## src/rtl/vga_ctrl_if.sv

```systemverilog
// Pixel-side bundle between the VGA timing controller and the picture stage / DAC.
// The controller is the master: it issues pixel requests and drives sync and colour.
interface vga_ctrl_if;
    logic [15:0] pix_data;
    logic [9:0]  pix_x;
    logic [9:0]  pix_y;
    logic        hsync;
    logic        vsync;
    logic        rgb_valid;
    logic [15:0] rgb;
    logic        frame_start;

    modport master (
        input  pix_data,
        output pix_x, pix_y, hsync, vsync, rgb_valid, rgb, frame_start
    );

    modport slave (
        output pix_data,
        input  pix_x, pix_y, hsync, vsync, rgb_valid, rgb, frame_start
    );
endinterface

```

## src/rtl/vga_ctrl.sv

```systemverilog
// VGA timing generator: horizontal/vertical beam counters, sync decode, pixel
// requests issued one clock ahead of the active area, and a frame-start pulse.
module vga_ctrl #(
    parameter int H_SYNC   = 96,
    parameter int H_BACK   = 40,
    parameter int H_LEFT   = 8,
    parameter int H_VALID  = 640,
    parameter int H_RIGHT  = 8,
    parameter int H_FRONT  = 8,
    parameter int H_TOTAL  = 800,
    parameter int V_SYNC   = 2,
    parameter int V_BACK   = 25,
    parameter int V_TOP    = 8,
    parameter int V_VALID  = 480,
    parameter int V_BOTTOM = 8,
    parameter int V_FRONT  = 2,
    parameter int V_TOTAL  = 525
) (
    input  logic       vga_clk,
    input  logic       sys_rst_n,
    vga_ctrl_if.master vga
);

    localparam logic [9:0] H_LAST    = 10'(H_TOTAL - 1);
    localparam logic [9:0] V_LAST    = 10'(V_TOTAL - 1);
    localparam logic [9:0] H_SYNC_W  = 10'(H_SYNC);
    localparam logic [9:0] V_SYNC_W  = 10'(V_SYNC);
    localparam logic [9:0] HA_START  = 10'(H_SYNC + H_BACK + H_LEFT);
    localparam logic [9:0] HA_END    = 10'(H_SYNC + H_BACK + H_LEFT + H_VALID);
    localparam logic [9:0] VA_START  = 10'(V_SYNC + V_BACK + V_TOP);
    localparam logic [9:0] VA_END    = 10'(V_SYNC + V_BACK + V_TOP + V_VALID);
    // The picture stage has one clock of latency, so requests lead the active area by one.
    localparam logic [9:0] REQ_START = 10'(H_SYNC + H_BACK + H_LEFT - 1);
    localparam logic [9:0] REQ_END   = 10'(H_SYNC + H_BACK + H_LEFT + H_VALID - 1);

    logic [9:0] cnt_h;
    logic [9:0] cnt_v;
    logic       frame_start_q;
    logic       line_end;
    logic       h_active;
    logic       v_active;
    logic       pix_data_req;

    assign line_end = (cnt_h == H_LAST);

    // NOTE: sequential state uses non-blocking assignments so every register samples pre-edge values.
    always_ff @(posedge vga_clk or negedge sys_rst_n) begin
        if (!sys_rst_n) begin
            cnt_h         <= '0;
            cnt_v         <= '0;
            frame_start_q <= 1'b0;
        end else begin
            frame_start_q <= (cnt_h == '0) && (cnt_v == '0);
            if (line_end) begin
                cnt_h <= '0;
                cnt_v <= (cnt_v == V_LAST) ? '0 : cnt_v + 10'd1;
            end else begin
                cnt_h <= cnt_h + 10'd1;
            end
        end
    end

    assign h_active     = (cnt_h >= HA_START) && (cnt_h < HA_END);
    assign v_active     = (cnt_v >= VA_START) && (cnt_v < VA_END);
    assign pix_data_req = (cnt_h >= REQ_START) && (cnt_h < REQ_END) && v_active;

    assign vga.hsync       = (cnt_h < H_SYNC_W);
    assign vga.vsync       = (cnt_v < V_SYNC_W);
    assign vga.rgb_valid   = h_active && v_active;
    assign vga.pix_x       = pix_data_req ? (cnt_h - REQ_START) : 10'h3FF;
    assign vga.pix_y       = pix_data_req ? (cnt_v - VA_START) : 10'h3FF;
    assign vga.rgb         = vga.rgb_valid ? vga.pix_data : 16'h0000;
    assign vga.frame_start = frame_start_q;

endmodule

```

## src/flat_wrapper.sv

```systemverilog
// flat-port wrapper written by rule: the top's interface ports become plain ports
module vga_ctrl_flat 
#(
    parameter int H_SYNC   = 96,
    parameter int H_BACK   = 40,
    parameter int H_LEFT   = 8,
    parameter int H_VALID  = 640,
    parameter int H_RIGHT  = 8,
    parameter int H_FRONT  = 8,
    parameter int H_TOTAL  = 800,
    parameter int V_SYNC   = 2,
    parameter int V_BACK   = 25,
    parameter int V_TOP    = 8,
    parameter int V_VALID  = 480,
    parameter int V_BOTTOM = 8,
    parameter int V_FRONT  = 2,
    parameter int V_TOTAL  = 525
)
  (vga_clk, sys_rst_n, vga_pix_data, vga_pix_x, vga_pix_y, vga_hsync, vga_vsync, vga_rgb_valid, vga_rgb, vga_frame_start);
  vga_ctrl_if vga_i ();
  input  logic vga_clk;
  input  logic sys_rst_n;
  input wire logic [$bits(vga_i.pix_data)-1:0] vga_pix_data;
  output wire logic [$bits(vga_i.pix_x)-1:0] vga_pix_x;
  output wire logic [$bits(vga_i.pix_y)-1:0] vga_pix_y;
  output wire logic [$bits(vga_i.hsync)-1:0] vga_hsync;
  output wire logic [$bits(vga_i.vsync)-1:0] vga_vsync;
  output wire logic [$bits(vga_i.rgb_valid)-1:0] vga_rgb_valid;
  output wire logic [$bits(vga_i.rgb)-1:0] vga_rgb;
  output wire logic [$bits(vga_i.frame_start)-1:0] vga_frame_start;
  assign vga_i.pix_data = vga_pix_data;
  assign vga_pix_x = vga_i.pix_x;
  assign vga_pix_y = vga_i.pix_y;
  assign vga_hsync = vga_i.hsync;
  assign vga_vsync = vga_i.vsync;
  assign vga_rgb_valid = vga_i.rgb_valid;
  assign vga_rgb = vga_i.rgb;
  assign vga_frame_start = vga_i.frame_start;
  vga_ctrl #(.H_SYNC(H_SYNC), .H_BACK(H_BACK), .H_LEFT(H_LEFT), .H_VALID(H_VALID), .H_RIGHT(H_RIGHT), .H_FRONT(H_FRONT), .H_TOTAL(H_TOTAL), .V_SYNC(V_SYNC), .V_BACK(V_BACK), .V_TOP(V_TOP), .V_VALID(V_VALID), .V_BOTTOM(V_BOTTOM), .V_FRONT(V_FRONT), .V_TOTAL(V_TOTAL)) u_core (.vga_clk(vga_clk), .sys_rst_n(sys_rst_n), .vga(vga_i));
endmodule
```

## config.mk

```make
export PLATFORM = asap7
export DESIGN_NAME = vga_ctrl_flat
export DESIGN_NICKNAME = d
export VERILOG_FILES = /design/src/rtl/vga_ctrl_if.sv /design/src/rtl/vga_ctrl.sv /design/src/flat_wrapper.sv
export SDC_FILE = /design/constraint.sdc
export NUM_CORES = 1
export LEC_CHECK = 0
export ABC_CLOCK_PERIOD_IN_PS = 773
export BUFFER_PORTS_ARGS = -buffer_cell BUFx2_ASAP7_75t_R
export CORE_ASPECT_RATIO = 1.5
export CORE_MARGIN = 1
export CORE_UTILIZATION = 57
export CORNER = TC
export DETAILED_ROUTE_END_ITERATION = 8
export PLACE_DENSITY = 0.89
export SLEW_MARGIN = 20
export SYNTH_ARGS = -nofsm -noshare
export SYNTH_HDL_FRONTEND = slang
export SYNTH_SLANG_ARGS = --single-unit
```

## constraint.sdc

```tcl
# times in ps, capacitances in fF
create_clock -name vga_clk -period 773 [get_ports vga_clk]
set_clock_uncertainty 5 [all_clocks]
set_input_delay 38.65 -clock vga_clk [delete_from_list [all_inputs] [get_ports vga_clk]]
set_output_delay 38.65 -clock vga_clk [all_outputs]
set_load 0.5 [all_outputs]
```

Yosys cells after proc, flatten, opt, wreduce, memory -nomap -nowiden
Index checks and enable logic that the tools add are counted.

storage, ports and cells
  output and inout bits = 40
  bits in registers = 21
  word-level logic and storage cells = 30
  bits of input ports = 18

operators by class
  multiplexer cells = 5
  reductions and logical operators = 8
  add/sub/neg operators = 4
  equality and inequality tests = 2
  magnitude comparators = 8

operators with widths
  operator                                                                       count
  10-bit 2-to-1 mux                                                              4
  10-bit less-than comparator, second input constant                             3
  10-bit by 1-bit adder with 10-bit output, second input constant                2
  10-bit == test, second input constant                                          2
  10-bit by 8-bit >= comparator with 1-bit output, second input constant         2
  10-bit zero test                                                               2
  16-bit 2-to-1 mux                                                              1
  10-bit by 6-bit >= comparator with 1-bit output, second input constant         1
  10-bit by 2-bit less-than comparator with 1-bit output, second input constant  1
  10-bit by 7-bit less-than comparator with 1-bit output, second input constant  1
  10-bit by 6-bit subtractor with 10-bit output, second input constant           1
  10-bit by 8-bit subtractor with 10-bit output, second input constant           1
  1-bit logical AND                                                              6

Depth between registers and ports, before layout
Gate-level depths: netlist (run 1).

  depth in word-level cells = 4
  mapped depth = 7
  depth with buffers taken out = 4

Worst setup path before layout (run 1)
No wires, ideal clock.

  path kind = register to output
  from = register u_core.cnt_v[3]
  to = output port vga_rgb[10]
  cell stages (with the launch flop) = 7
  setup slack = 465.0 ps
  required time = 729.4 ps
  arrival = 264.3 ps
  path buffers = 2
  cells stage by stage = DFFASRHQNx1 > OA211x2 > BUFx3 > AND4x1 > OA221x2 > BUFx4f > AND2x2

between the ends
  cells in the longest elaborated chain, start to end = 4
  elaborated cells between the ends (all ways) = 5
  classes of those cells = order compare (2); mux (1); reduce/logical (2)

RTL lines
  item                                                                                            RTL line            RTL
  from (decl)                                                                                     vga_ctrl.sv:37      logic [9:0] cnt_v;
  from (signal assigned)                                                                          vga_ctrl.sv:56      cnt_v <= (cnt_v == V_LAST) ? '0 : cnt_v + 10'd1;
  10-bit by 6-bit >= comparator with 1-bit output or 10-bit less-than comparator (tied branches)  vga_ctrl.sv:64      assign v_active = (cnt_v >= VA_START) && (cnt_v < VA_END);
  1-bit logical AND *                                                                             vga_ctrl.sv:64
  1-bit logical AND *                                                                             vga_ctrl.sv:69      assign vga.rgb_valid = h_active && v_active;
  via vga_rgb_valid                                                                               flat_wrapper.sv:28  output wire logic [$bits(vga_i.rgb_valid)-1:0] vga_rgb_valid;
  16-bit 2-to-1 mux *                                                                             vga_ctrl.sv:72      assign vga.rgb = vga.rgb_valid ? vga.pix_data : 16'h0000;
  to (decl)                                                                                       flat_wrapper.sv:29  output wire logic [$bits(vga_i.rgb)-1:0] vga_rgb;

The timed path passes the listed nets; every way through them passes the cells marked *.

Final worst setup path (run 1)
  from = register u_core.cnt_v[2]
  to = output port vga_pix_y[6]

between the ends
  cells in the longest elaborated chain, start to end = 4
  elaborated cells between the ends (all ways) = 6
  classes of those cells = add/sub (1); order compare (2); mux (1); reduce/logical (2)

RTL lines
  item                                                                                            RTL line            RTL
  10-bit by 6-bit >= comparator with 1-bit output or 10-bit less-than comparator (tied branches)  vga_ctrl.sv:64
  1-bit logical AND                                                                               vga_ctrl.sv:64
  1-bit logical AND                                                                               vga_ctrl.sv:65      assign pix_data_req = (cnt_h >= REQ_START) && (cnt_h < REQ_END) && v_active;
  10-bit 2-to-1 mux *                                                                             vga_ctrl.sv:71      assign vga.pix_y = pix_data_req ? (cnt_v - VA_START) : 10'h3FF;
  to (decl)                                                                                       flat_wrapper.sv:25  output wire logic [$bits(vga_i.pix_y)-1:0] vga_pix_y;

Every way passes the cells marked *; elsewhere a longest branch is shown, timed or not.

==> results of run 1 <==
## registers in the layout (all words and copies together) (netlist names)
signal	cells
u_core.cnt_v	10
u_core.cnt_h	10
u_core.vga.frame_start	1
## stage by stage
step | util (%) | area (um^2)
CTS | 71.1 | 31.1
detailed placement | 70.2 | 30.7
global placement | 70.2 | 30.7
finish | 71.1 | 31.1
global route | 71.1 | 31.1
floorplan | - | 26.3
## cell families (layout without fill, tap and decap cells)
family / Yosys count / after routing / share of synthesized area (%)
other: 1 / 21 / 0.172
XOR/XNOR: 17 / 17 / 10.9
AND/OR/NAND/NOR: 92 / 92 / 34.3
flip-flops: 21 / 21 / 31.3
AO/OA/AOI/OAI: 29 / 29 / 15.4
buffers and inverters: 30 / 74 / 7.97
## cell type report
| class | instances | share of cell area, % |
|---|---|---|
| multi-input cells | 138 | 49.6 |
| flip-flops and latches | 21 | 25.6 |
| repair buffers | 58 | 13.6 |
| well taps | 60 | 5.63 |
| tie cells | 21 | 2.95 |
| inverters | 12 | 1.69 |
| clock buffers | 4 | 0.938 |
## routing by layer
| layer | share of wire [%] | up-vias | global-route usage (%) |
|---|---|---|---|
| M3 | 57 | 142 | 19.7 |
| M7 | 0 | - | 0 |
| M6 | 0 | 0 | 0 |
| M5 | 7.5 | 0 | 4.45 |
| M4 | 7.1 | 53 | 1.12 |
| M1 | - | 762 | - |
| M2 | 28 | 1069 | 15.5 |
## cells in the mapped netlist
master	number	share of area (%)
BUFx3	5	1.7
AOI211x1	3	2.1
XNOR2x1	4	2.8
AOI21x1	4	1.8
OA31x2	1	0.86
OA221x2	2	1.8
INVx1	12	2.1
TIEHIx1	1	0.17
AO21x1	3	1.0
OR4x1	10	4.0
OAI21x1	9	4.1
AO22x1	2	1.0
BUFx6f	1	0.57
XOR2x2	6	3.8
OR2x2	3	1.0
OA21x2	3	1.2
OA211x2	1	0.46
AND3x1	9	3.1
OR3x1	9	3.1
AND5x1	3	1.4
BUFx2	11	3.2
BUFx4f	1	0.46
AND4x1	6	2.4
AND2x2	25	8.6
NOR2x1	7	2.4
AO31x2	1	0.92
NOR3x1	2	1.3
XNOR2x2	7	4.4
DFFASRHQNx1	21	31
OR5x1	7	3.2
NAND2x1	11	3.8
## repair_timing
action                    4_1_cts  5_1_grt
setup buffers                   0        0
hold buffers                    1        0
hold endpoints to repair       21        0
## worst max-delay path, stage by stage (launching register included)
cell	delay [ps]
DFFASRHQNx1	96
OA211x2	69
AOI211x1	32
NOR2x1	44
OR4x1	46
BUFx2	21
## placed cells by master (no fill, tap or decap), types with 6 or more instances in the layout
cell type and count:
OAI21x1 9, AND3x1 9, BUFx2 62, INVx1 12, OR3x1 9, AND4x1 6
TIEHIx1 21, XNOR2x2 7, XOR2x2 6, AND2x2 25, DFFASRHQNx1 21, NAND2x1 11
OR5x1 7, NOR2x1 7, OR4x1 10
## final timing paths
kind / start / to / slack, ps / depth (start not counted)
max in group asynchronous: sys_rst_n / u_core.cnt_h[4]$_DFF_PN0_ / 730 / 2
worst min register to register: u_core.cnt_h[0]$_DFF_PN0_ / u_core.cnt_h[0]$_DFF_PN0_ / 66 / 0
min in group vga_clk: u_core.cnt_h[0]$_DFF_PN0_ / u_core.cnt_h[0]$_DFF_PN0_ / 66 / 0
worst max register to register: u_core.cnt_h[0]$_DFF_PN0_ / u_core.cnt_v[5]$_DFFE_PN0P_ / 445 / 4
worst min-delay path: sys_rst_n / u_core.cnt_h[0]$_DFF_PN0_ / 7 / 2
worst max-delay path: u_core.cnt_v[2]$_DFFE_PN0P_ / vga_pix_y[6] / 373 / 5
## power by group through the flow
stage / clock [W] / combinational (W) / sequential [W]
after floorplan: 0 / 0.000000740 / 0.0000194
after global placement: 0 / 0.00000273 / 0.0000194
after detailed placement: 0 / 0.00000276 / 0.0000194
after CTS: 0.0000150 / 0.00000284 / 0.0000187
after global routing: 0.0000158 / 0.00000304 / 0.0000187
final: 0.0000149 / 0.00000286 / 0.0000187
==> key figures, run 1 <==
Detailed routing
  • M3 Wirelength: 298 um
  • Iter 0 DRT Violations: 43
  • WL M4: ~37 um
  • Avg WL per Cell: 1.66 um
  • Routed length on M2: 145 um
  • Final wirelength: 520 um
  • Antenna-violating nets left: 0
  • DR vias: 2026
  • DR pass1 iterations: 2
  • DRC: 0
  • Vias per inst: roughly 6.5

Timing
  • Final-report max-slew violation count: 0
  • Count of final hold-check violations: 0
  • Fin Setup TNS: 0 ps
  • Slew Limit Headroom: around 63%
  • Max Fclk: 2.50 GHz
  • Final worst slack: roughly 370 ps
  • Worst hold slack: slightly above 7 ps
  • Fin crit period: ~400 ps
  • Final setup violation count: 0
  • RSZ-0062 raised after global routing: false
  • Slew @ Worst Pin: 119 ps
  • Final period util: between 50 and 60%

Pwr
  • Worst vdd ir: between 0.9 and 1 mV
  • Combinational power share: ~7.8%
  • Total Power: about 0.000036 W
  • Switching Fraction: roughly 30%
  • Clk pwr share: roughly two fifths
  • Internal power: 0.0000252 W
  • Sequential share of power: 51.3%
  • Lkg Pwr: between 20 and 30 nW
  • Sw Pwr: between 0.00001 and 0.000015 W
  • Pwr per Cell Area: roughly 1200 mW/mm^2

Die
  • Height of the die: between 10 and 15 um
  • I/O pins: 58
  • Std cell rows: 30
  • Die width: about 7.5 um
  • Core area: between 40 and 50 um^2
  • DIE AREA: 75.9 um^2
  • Initial core utilization: around three fifths

Synthesis
  • Syn avg cell area: ~0.13 um^2
  • Yosys Warn Count: 1
  • Distinct cells, synth: 31
  • Mapped Cells: 190
  • Cell Area, Synth: about 25 um^2
  • Seq cells post-synth: 21
  • Sequential area share after synthesis: between 30% and 40%

Global routing
  • All-Layer GR Usage: approximately 8.4%
  • First-pass GRT wire length: approximately 830 um
  • Grt ovf: 0
  • Vias in the first global route: between 1500 and 2000
  • Pin count of the biggest net entering global routing: 22

CTS
  • Reg clk slew, reported paths: 35 ps
  • CTS H-tree depth: 1
  • Clock sink count: 21
  • Clk root buf: BUFx2
  • Worst skew pair latency: 47 ps
  • CTS buffer count: 3
  • Clock Tree Buf Depth: 2
  • PostCTS Resize Cnt: 0
  • CTS tree: done

Placed design
  • Worst slack, placed: between 400 and 500 ps
  • GPL Wtd Cong: roughly 0.52
  • Cells after DPL: 309
  • IO Port Bufs: 57
  • Post-DP HPWL: approximately 420 um

Cells and area
  • Ant. Diodes: 0
  • Final non-filler cell total: between 300 and 400
  • Area growth syn-to-layout: 22.2%
  • Layout cell share with drive strength beyond 1: between 40% and 50%
  • Final #Nets: roughly 270
  • Multi-input gate area: around 15 um^2
  • Register area: around 8.0 um^2
  • Fill cells: 240

Critical path
  • CP Data Arrival Time: 356 ps
  • Crit end category: primary output
  • CP Class: register to primary output
  • Crit-path max FO: 10
  • Worst endpoint required time: about 730 ps
  • Startpoint Class: register

Run status
  • Status: finished, final reports clean

Run
  • Max_cap viols: 0

Hold path
  • Hold Crit Class: primary input to asynchronous set/reset pin
(Power assumes the default switching activity.)
==> run 2: changes to the inputs <==
--- a/config.mk
+++ b/config.mk
@@ -5,14 +5,15 @@
 export SDC_FILE = /design/constraint.sdc
 export NUM_CORES = 1
 export LEC_CHECK = 0
-export ABC_CLOCK_PERIOD_IN_PS = 773
+export ABC_AREA = 1
+export ABC_CLOCK_PERIOD_IN_PS = 340
 export BUFFER_PORTS_ARGS = -buffer_cell BUFx2_ASAP7_75t_R
 export CORE_ASPECT_RATIO = 1.5
 export CORE_MARGIN = 1
-export CORE_UTILIZATION = 57
+export CORE_UTILIZATION = 49
 export CORNER = TC
 export DETAILED_ROUTE_END_ITERATION = 8
-export PLACE_DENSITY = 0.89
+export PLACE_DENSITY = 0.8
 export SLEW_MARGIN = 20
 export SYNTH_ARGS = -nofsm -noshare
 export SYNTH_HDL_FRONTEND = slang
==> constraint.sdc (replaced) <==
# times in ps, capacitances in fF
create_clock -name vga_clk -period 340 [get_ports vga_clk]
set_clock_uncertainty 5 [all_clocks]
set_input_delay 17 -clock vga_clk [delete_from_list [all_inputs] [get_ports vga_clk]]
set_output_delay 17 -clock vga_clk [all_outputs]
set_load 0.5 [all_outputs]
==> run 2 against run 1 <==
- via count up 6.1%
- cell count up 28%
- core utilization down 4.7 points
- power rose to 2.6 times the previous value
- routed wire length up 6.7%
- die area up 26%
==> key figures, run 2 <==
Pwr
  • Pwr per Cell Area: 2510 mW/mm^2 (+110%)
  • Sw Pwr: 0.0000286 W (+150%)
  • Combinational power share: 8.9% (+1.1 points)
  • Clk pwr share: 46.9% (+6.0 points)
  • Lkg Pwr: 36.4 nW (+28%)
  • Sequential share of power: 44.2% (-7.1 points)
  • Worst vdd ir: 0.935 mV (+2.1%)
  • Switching Fraction: 29.8% (-1.0 points)
  • Internal power: 0.0000673 W (+170%)
  • Total Power: 0.0000960 W (+160%)

Die
  • Die width: 8.31 um (+11%)
  • I/O pins: 58 (unchanged)
  • Height of the die: 11.5 um (+13%)
  • Std cell rows: 34 (+13%)
  • DIE AREA: 95.3 um^2 (+26%)
  • Initial core utilization: 50.9% (-7.3 points)
  • Core area: 57.5 um^2 (+31%)

Run status
  • Status: finished, final reports clean

CTS
  • Clk root buf: BUFx2
  • CTS tree: done
  • CTS buffer count: 3 (unchanged)
  • CTS H-tree depth: 1 (unchanged)
  • Worst skew pair latency: 49 ps (+2 ps)
  • Clock Tree Buf Depth: 2 (unchanged)
  • Reg clk slew, reported paths: 40 ps (+5 ps)
  • Clock sink count: 21 (unchanged)

Global routing
  • First-pass GRT wire length: 912 um (+9.5%)
  • Grt ovf: 0 (unchanged)
  • Vias in the first global route: 2194 (+17%)
  • Pin count of the biggest net entering global routing: 22 (unchanged)
  • All-Layer GR Usage: 7.29% (-1.2 points)

Detailed routing
  • Antenna-violating nets left: 0 (unchanged)
  • DR pass1 iterations: 2 (unchanged)
  • DR vias: 2150 (+6.1%)
  • Vias per inst: 5.33 (-17%)
  • Avg WL per Cell: 1.38 um (-17%)
  • Iter 0 DRT Violations: 23 (-47%)
  • Final wirelength: 555 um (+6.7%)
  • DRC: 0 (unchanged)

Critical path
  • CP Class: register to primary output
  • CP most frequent cell: NOR2x2
  • Crit-path max FO: 17 (+7)
  • Worst endpoint required time: 318 ps (-411 ps)
  • R2r setup slk: 48 ps (-396 ps)
  • CP Data Arrival Time: 307 ps (-49 ps)
  • Startpoint Class: register
  • CP peak stage delay: 77 ps (-19 ps)
  • Slowest cell on crit path: DFFASRHQNx1
  • Reg2reg end: u_core.cnt_h[9]$_DFF_PN0_
  • CP Cell Sequence: NOR2x2 > NOR2x2 > AOI21x1 > OAI21x1 > BUFx5 > AOI211x1 > BUFx2
  • Worst Setup EP: vga_rgb[2]
  • Setup crit start: u_core.cnt_v[0]$_DFFE_PN0P_
  • R2R Path Start: u_core.cnt_h[8]$_DFF_PN0_
  • Reg2Reg Depth: 5 (+1)
  • Crit end category: primary output

Timing
  • Slew @ Worst Pin: 129 ps (+10.5 ps)
  • Fin Setup TNS: 0 ps (unchanged)
  • Final setup violation count: 0 (unchanged)
  • Slew Limit Headroom: 59.6% (-3.3 points)
  • Count of final hold-check violations: 0 (unchanged)
  • RSZ-0062 raised after global routing: false
  • Worst hold slack: 13.3 ps (+6.28 ps)
  • Final-report max-slew violation count: 0 (unchanged)
  • Fin crit period: ~330 ps
  • Final period util: 96.8%
  • Final worst slack: 10.8 ps (-363 ps)
  • Max Fclk: between 3 and 4 GHz

Cells and area
  • Layout cell share with drive strength beyond 1: 36.7% (-7.0 points)
  • Final non-filler cell total: 403 (+28%)
  • Final #Nets: 354 (+30%)
  • Area growth syn-to-layout: 30.4%
  • Ant. Diodes: 0 (unchanged)
  • Commonest non-fill, non-tap cell in the layout: BUFx2
  • Most frequent cells in the layout: BUFx2 (63), NAND2x1 (45), INVx1 (42)

Synthesis
  • Largest cells by area after synthesis: DFFASRHQNx1 (27%), NAND2x1 (14%), AOI211x1 (9.6%)
  • Seq cells post-synth: 21 (unchanged)
  • Distinct cells, synth: 26 (-16%)
  • Adder-Cell Fraction of Synth Area: 0% (unchanged)
  • Commonest cells in the netlist: NAND2x1 (46), INVx1 (42), NOR2x1 (24)
  • Share of the synthesized area in the top cell type: 27.2% (-4.1 points)
  • Post-synthesis simple-gate area fraction: 30.8% (-3.4 points)
  • Mapped Cells: 239 (+26%)
  • Syn avg cell area: 0.122 um^2 (-8.5%)
  • Complex-gate fraction of the synthesized area: 21.3% (+5.9 points)
  • Yosys Warn Count: 1 (unchanged)
  • Sequential area share after synthesis: 27.2% (-4.1 points)
  • Largest family of logic cells by synthesized area: simple AND/OR/NAND/NOR gates
  • Asr flop ratio synth: 100% (unchanged)
  • Cell taking the most area after synthesis: DFFASRHQNx1
  • Cell with the most instances after synthesis: NAND2x1
  • Cell Area, Synth: 29.3 um^2 (+15%)
  • Xor-xnor portion of the synthesized cell area: 9.31% (-1.6 points)
  • Top_reg_cell synth: DFFASRHQNx1

Placed design
  • GPL Wtd Cong: 0.531 (+1.5%)
  • Post-DP HPWL: 448 um (+6.2%)
  • Worst slack, placed: 36.3 ps (-397 ps)
  • Cells after DPL: 381 (+23%)
  • IO Port Bufs: 57 (unchanged)

Run
  • Max_cap viols: 0 (unchanged)

Hold path
  • Hold Crit Class: primary input to asynchronous set/reset pin
## run 2: changes by cell type in the layout (fill, tap and decap cells not counted), sizes merged, moves of 6 or more
cell,delta
INV,+31
OR3,-8
AOI211,+13
AND3,-6
BUF,+28
AND2,-15
NAND2,+35
OR4,-9
XNOR2,-10
NOR2,+19
XOR2,+10
OR5,-7
OAI21,+9
## run 2: metrics by stage
| step | cell area, um^2 | util, % |
|---|---|---|
| floorplan | 30.2 | - |
| CTS | 37.4 | 65.1 |
| global route | 38.2 | 66.4 |
| finish | 38.2 | 66.4 |
| global placement | 35.9 | 62.3 |
| detailed placement | 35.9 | 62.3 |
## run 2: metal layers
layer / global-route usage (%) / vias to the layer above / wire, um
M1: - / 911 / -
M2: 13.2 / 1109 / 172
M3: 17.1 / 100 / 310
M4: 2.17 / 30 / 48
M5: 2.63 / 0 / 23
M6: 0 / 0 / 0
M7: 0 / - / 0
## run 2: kinds of logic (layout without fill, tap and decap cells)
family,Yosys count,after routing
xor gates and xnor gates,17,17
buffers and inverters,57,133
DFF,21,21
other,1,21
and+or+nand+nor,96,96
AOI/OAI and AO/OA,47,47
## run 2: worst min-delay path by stage
| stage | cells after the start | to | start | slack (ps) |
|---|---|---|---|---|
| 6_report | 4 | u_core.cnt_v[1]$_DFFE_PN0P_ | sys_rst_n | 13 |
| 3_5_place_dp | 1 | u_core.cnt_v[4]$_DFFE_PN0P_ | sys_rst_n | 30 |
| 2_1_floorplan | 0 | u_core.cnt_h[0]$_DFF_PN0_ | sys_rst_n | -9 |
| 3_3_place_gp | 1 | u_core.cnt_v[4]$_DFFE_PN0P_ | sys_rst_n | 29 |
| 4_1_cts | 4 | u_core.cnt_v[4]$_DFFE_PN0P_ | sys_rst_n | 15 |
| 5_1_grt | 4 | u_core.cnt_v[4]$_DFFE_PN0P_ | sys_rst_n | 16 |
## run 2: area by class of cell
class / count / area (um^2)
Fill cell: 334 / 19.3
Multi-Input combinational cell: 160 / 18.1
Sequential cell: 21 / 7.96
Timing Repair Buffer: 86 / 6.91
Tap cell: 68 / 1.98
Inverter: 43 / 1.90
Tie cell: 21 / 0.919
Clock buffer: 4 / 0.423
## run 2: power groups by stage
stage               combinational (W)   clock, W  sequential [W]
finish                     0.00000857  0.0000450       0.0000424
global placement           0.00000788          0       0.0000441
global route               0.00000925  0.0000469       0.0000424
floorplan                  0.00000318          0       0.0000441
CTS                        0.00000860  0.0000450       0.0000424
detailed placement         0.00000802          0       0.0000441
## run 2: what timing repair did
item / 4_1_cts / 5_1_grt
endpoints found under the hold margin: 21 / 0
resized for setup: 2 / 7
setup buffers: 8 / 7
pin swaps: 0 / 3
hold buffers: 3 / 0
setup endpoints to repair: 37 / 37
## run 2: critical path, delay by kind of cell (launching register included)
kind / cells / cell delay [ps]
buf+inv: 2 / 64
compound gates: 3 / 70
simple gates: 2 / 43
flops: 1 / 77
==> run 3: changes to the inputs <==
--- a/config.mk
+++ b/config.mk
@@ -8,12 +8,15 @@
 export ABC_AREA = 1
 export ABC_CLOCK_PERIOD_IN_PS = 340
 export BUFFER_PORTS_ARGS = -buffer_cell BUFx2_ASAP7_75t_R
+export CELL_PAD_IN_SITES_DETAIL_PLACEMENT = 0
+export CELL_PAD_IN_SITES_GLOBAL_PLACEMENT = 1
 export CORE_ASPECT_RATIO = 1.5
 export CORE_MARGIN = 1
-export CORE_UTILIZATION = 49
+export CORE_UTILIZATION = 38
 export CORNER = TC
+export CTS_CLUSTER_SIZE = 10
 export DETAILED_ROUTE_END_ITERATION = 8
-export PLACE_DENSITY = 0.8
+export PLACE_DENSITY = 0.81
 export SLEW_MARGIN = 20
 export SYNTH_ARGS = -nofsm -noshare
 export SYNTH_HDL_FRONTEND = slang
==> run 3 against run 2 <==
- the run now ends with negative hold slack unresolved
- register-to-register slack worse by 2 ps
- flip-flop and latch count is the same
- via count increased by 1.3%
- hold slack got worse by 15 ps
- highest routed layer unchanged
- maximum frequency is 0.42% higher
- combinational power down 2%
==> key figures, run 3 (synthesized netlist as in run 2, its figures left out) <==
Timing
  • Final period util: 96.4% (-0.41 points)
  • Slew Limit Headroom: 58.7% (-0.97 points)
  • Final setup violation count: 0 (unchanged)
  • Count of final hold-check violations: 3 (+3)
  • Max Fclk: 3.05 GHz (+0.42%)
  • Final worst slack: 12.2 ps (+1.39 ps)
  • Final-report max-slew violation count: 0 (unchanged)
  • Worst hold slack: -1.51 ps (-14.9 ps)
  • Slew @ Worst Pin: 132 ps (+3.10 ps)
  • Fin crit period: 328 ps (-1.39 ps)
  • RSZ-0062 raised after global routing: true

Cells and area
  • Final core utilization: 51.1% (-15 points)
  • Fill cells: 429 (+28%)
  • Ant. Diodes: 0 (unchanged)
  • Register area: 7.96 um^2 (unchanged)
  • Layout cell share with drive strength beyond 1: 36.5% (-0.19 points)
  • Commonest non-fill, non-tap cell in the layout: BUFx2
  • Multi-input gate area: 18.1 um^2 (unchanged)
  • Most frequent cells in the layout: BUFx2 (62), NAND2x1 (45), INVx1 (42)
  • Area growth syn-to-layout: 31.1%
  • Final #Nets: 353 (-0.28%)

Detailed routing
  • Antenna-violating nets left: 0 (unchanged)
  • DR vias: 2179 (+1.3%)
  • DRC: 0 (unchanged)
  • Final wirelength: 581 um (+4.7%)
  • Iter 0 DRT Violations: 56 (+140%)
  • DR pass1 iterations: 3 (+1)
  • Avg WL per Cell: 1.41 um (+2.4%)
  • Vias per inst: 5.29 (-0.87%)

Pwr
  • Pwr per Cell Area: 2520 mW/mm^2 (about the same)
  • Total Power: 0.0000965 W (+0.59%)
  • Lkg Pwr: 36.2 nW (-0.50%)
  • Worst vdd ir: 1.03 mV (+10%)

Global routing
  • All-Layer GR Usage: 6.08% (-1.2 points)
  • Grt ovf: 0 (unchanged)
  • Vias in the first global route: 2055 (-6.3%)
  • Pin count of the biggest net entering global routing: 22 (unchanged)
  • First-pass GRT wire length: 937 um (+2.7%)

Run status
  • Failing checks: negative hold slack
  • Status: finished with violations

Critical path
  • CP Class: register to primary output
  • Worst endpoint required time: 318 ps (about the same)
  • Startpoint Class: register
  • Crit end category: primary output
  • CP Data Arrival Time: 306 ps (about the same)
  • Reg2Reg Depth: 5 (unchanged)
  • Crit-path max FO: 11 (-6)

CTS
  • CTS buffer count: 3 (unchanged)
  • Clk root buf: BUFx2
  • Clock Tree Buf Depth: 2 (unchanged)
  • Worst skew pair latency: 50 ps (about the same)
  • CTS tree: done
  • CTS H-tree depth: 1 (unchanged)
  • Clock sink count: 21 (unchanged)
  • Reg clk slew, reported paths: 41 ps (about the same)

Run
  • Max_cap viols: 0 (unchanged)

Die
  • Core area: 75.1 um^2 (+31%)
  • DIE AREA: 117 um^2 (+23%)
  • Height of the die: 12.7 um (+11%)
  • Std cell rows: 39 (+15%)
  • I/O pins: 58 (unchanged)
  • Initial core utilization: 39.0% (-12 points)
  • Die width: 9.17 um (+10%)

Hold path
  • Hold Crit Class: primary input to asynchronous set/reset pin

Placed design
  • IO Port Bufs: 57 (unchanged)
  • Worst slack, placed: 32.2 ps (-4.13 ps)
  • Post-DP HPWL: 461 um (+2.9%)
  • GPL Wtd Cong: 0.517 (-2.7%)
[run 3: layout make-up]
cell class	count	share of cell area, %
Timing Repair Buffer	85	17.7
Inverter	43	4.94
Sequential cell	21	20.7
Tie cell	21	2.39
Multi-Input combinational cell	160	47.2
Clock buffer	4	1.10
Tap cell	78	5.93
[run 3: per-layer routing]
layer  GRT usage (%)  wire length, um
M7                 0                0
M6                 0                0
M5              2.04               23
M4              1.64               37
M3              13.6              315
M2              12.1              205
[run 3: power by group]
part	switching (W)	internal, W	total, W	leakage [nW]
clock	0.0000243	0.0000215	0.0000457	0.512
sequential	0	0.0000424	0.0000424	3.17
combinational	0.00000510	0.00000330	0.00000843	32.5
[run 3: timing repair]
item                                    CTS  global route
gates resized for setup                   2             7
hold endpoints to repair                 21             0
endpoints found under the setup margin   37            37
hold buffers                              2             0
setup buffers                             9             6
pin swaps                                 0             4
[run 3: worst max-delay path, cell delays in order (launching register included)]
cell and delay (ps):
DFFASRHQNx1 79, NOR2x2 22, NOR2x2 21, AOI21x1 27, OAI21x1 20, AOI21x1 23
BUFx6f 29, NAND2x1 11, BUFx2 20
[run 3: path summary, 6_finish.rpt]
path	slack, ps	start	to
worst max-delay path	12	u_core.cnt_v[0]$_DFFE_PN0P_	vga_pix_x[3]
worst min-delay path	-2	sys_rst_n	u_core.cnt_v[5]$_DFFE_PN0P_
worst max register to register	46	u_core.cnt_h[8]$_DFF_PN0_	u_core.cnt_h[9]$_DFF_PN0_
worst min register to register	71	u_core.cnt_h[0]$_DFF_PN0_	u_core.cnt_h[0]$_DFF_PN0_
max in group asynchronous	303	sys_rst_n	u_core.cnt_h[7]$_DFF_PN0_
min in group vga_clk	71	u_core.cnt_h[0]$_DFF_PN0_	u_core.cnt_h[0]$_DFF_PN0_
[run 3: metrics by stage]
stage | cells | area, um^2 | TNS [ps] | hold WS [ps]
floorplan | 259 | 30.2 | 0 | -9.16
global placement | 391 | 36.1 | 0 | 30.0
detailed placement | 391 | 36.1 | 0 | 30.4
CTS | 406 | 37.6 | 0 | 0.400
global route | 412 | 38.4 | -3.16 | 0.997
finish | 412 | 38.4 | 0 | -1.51
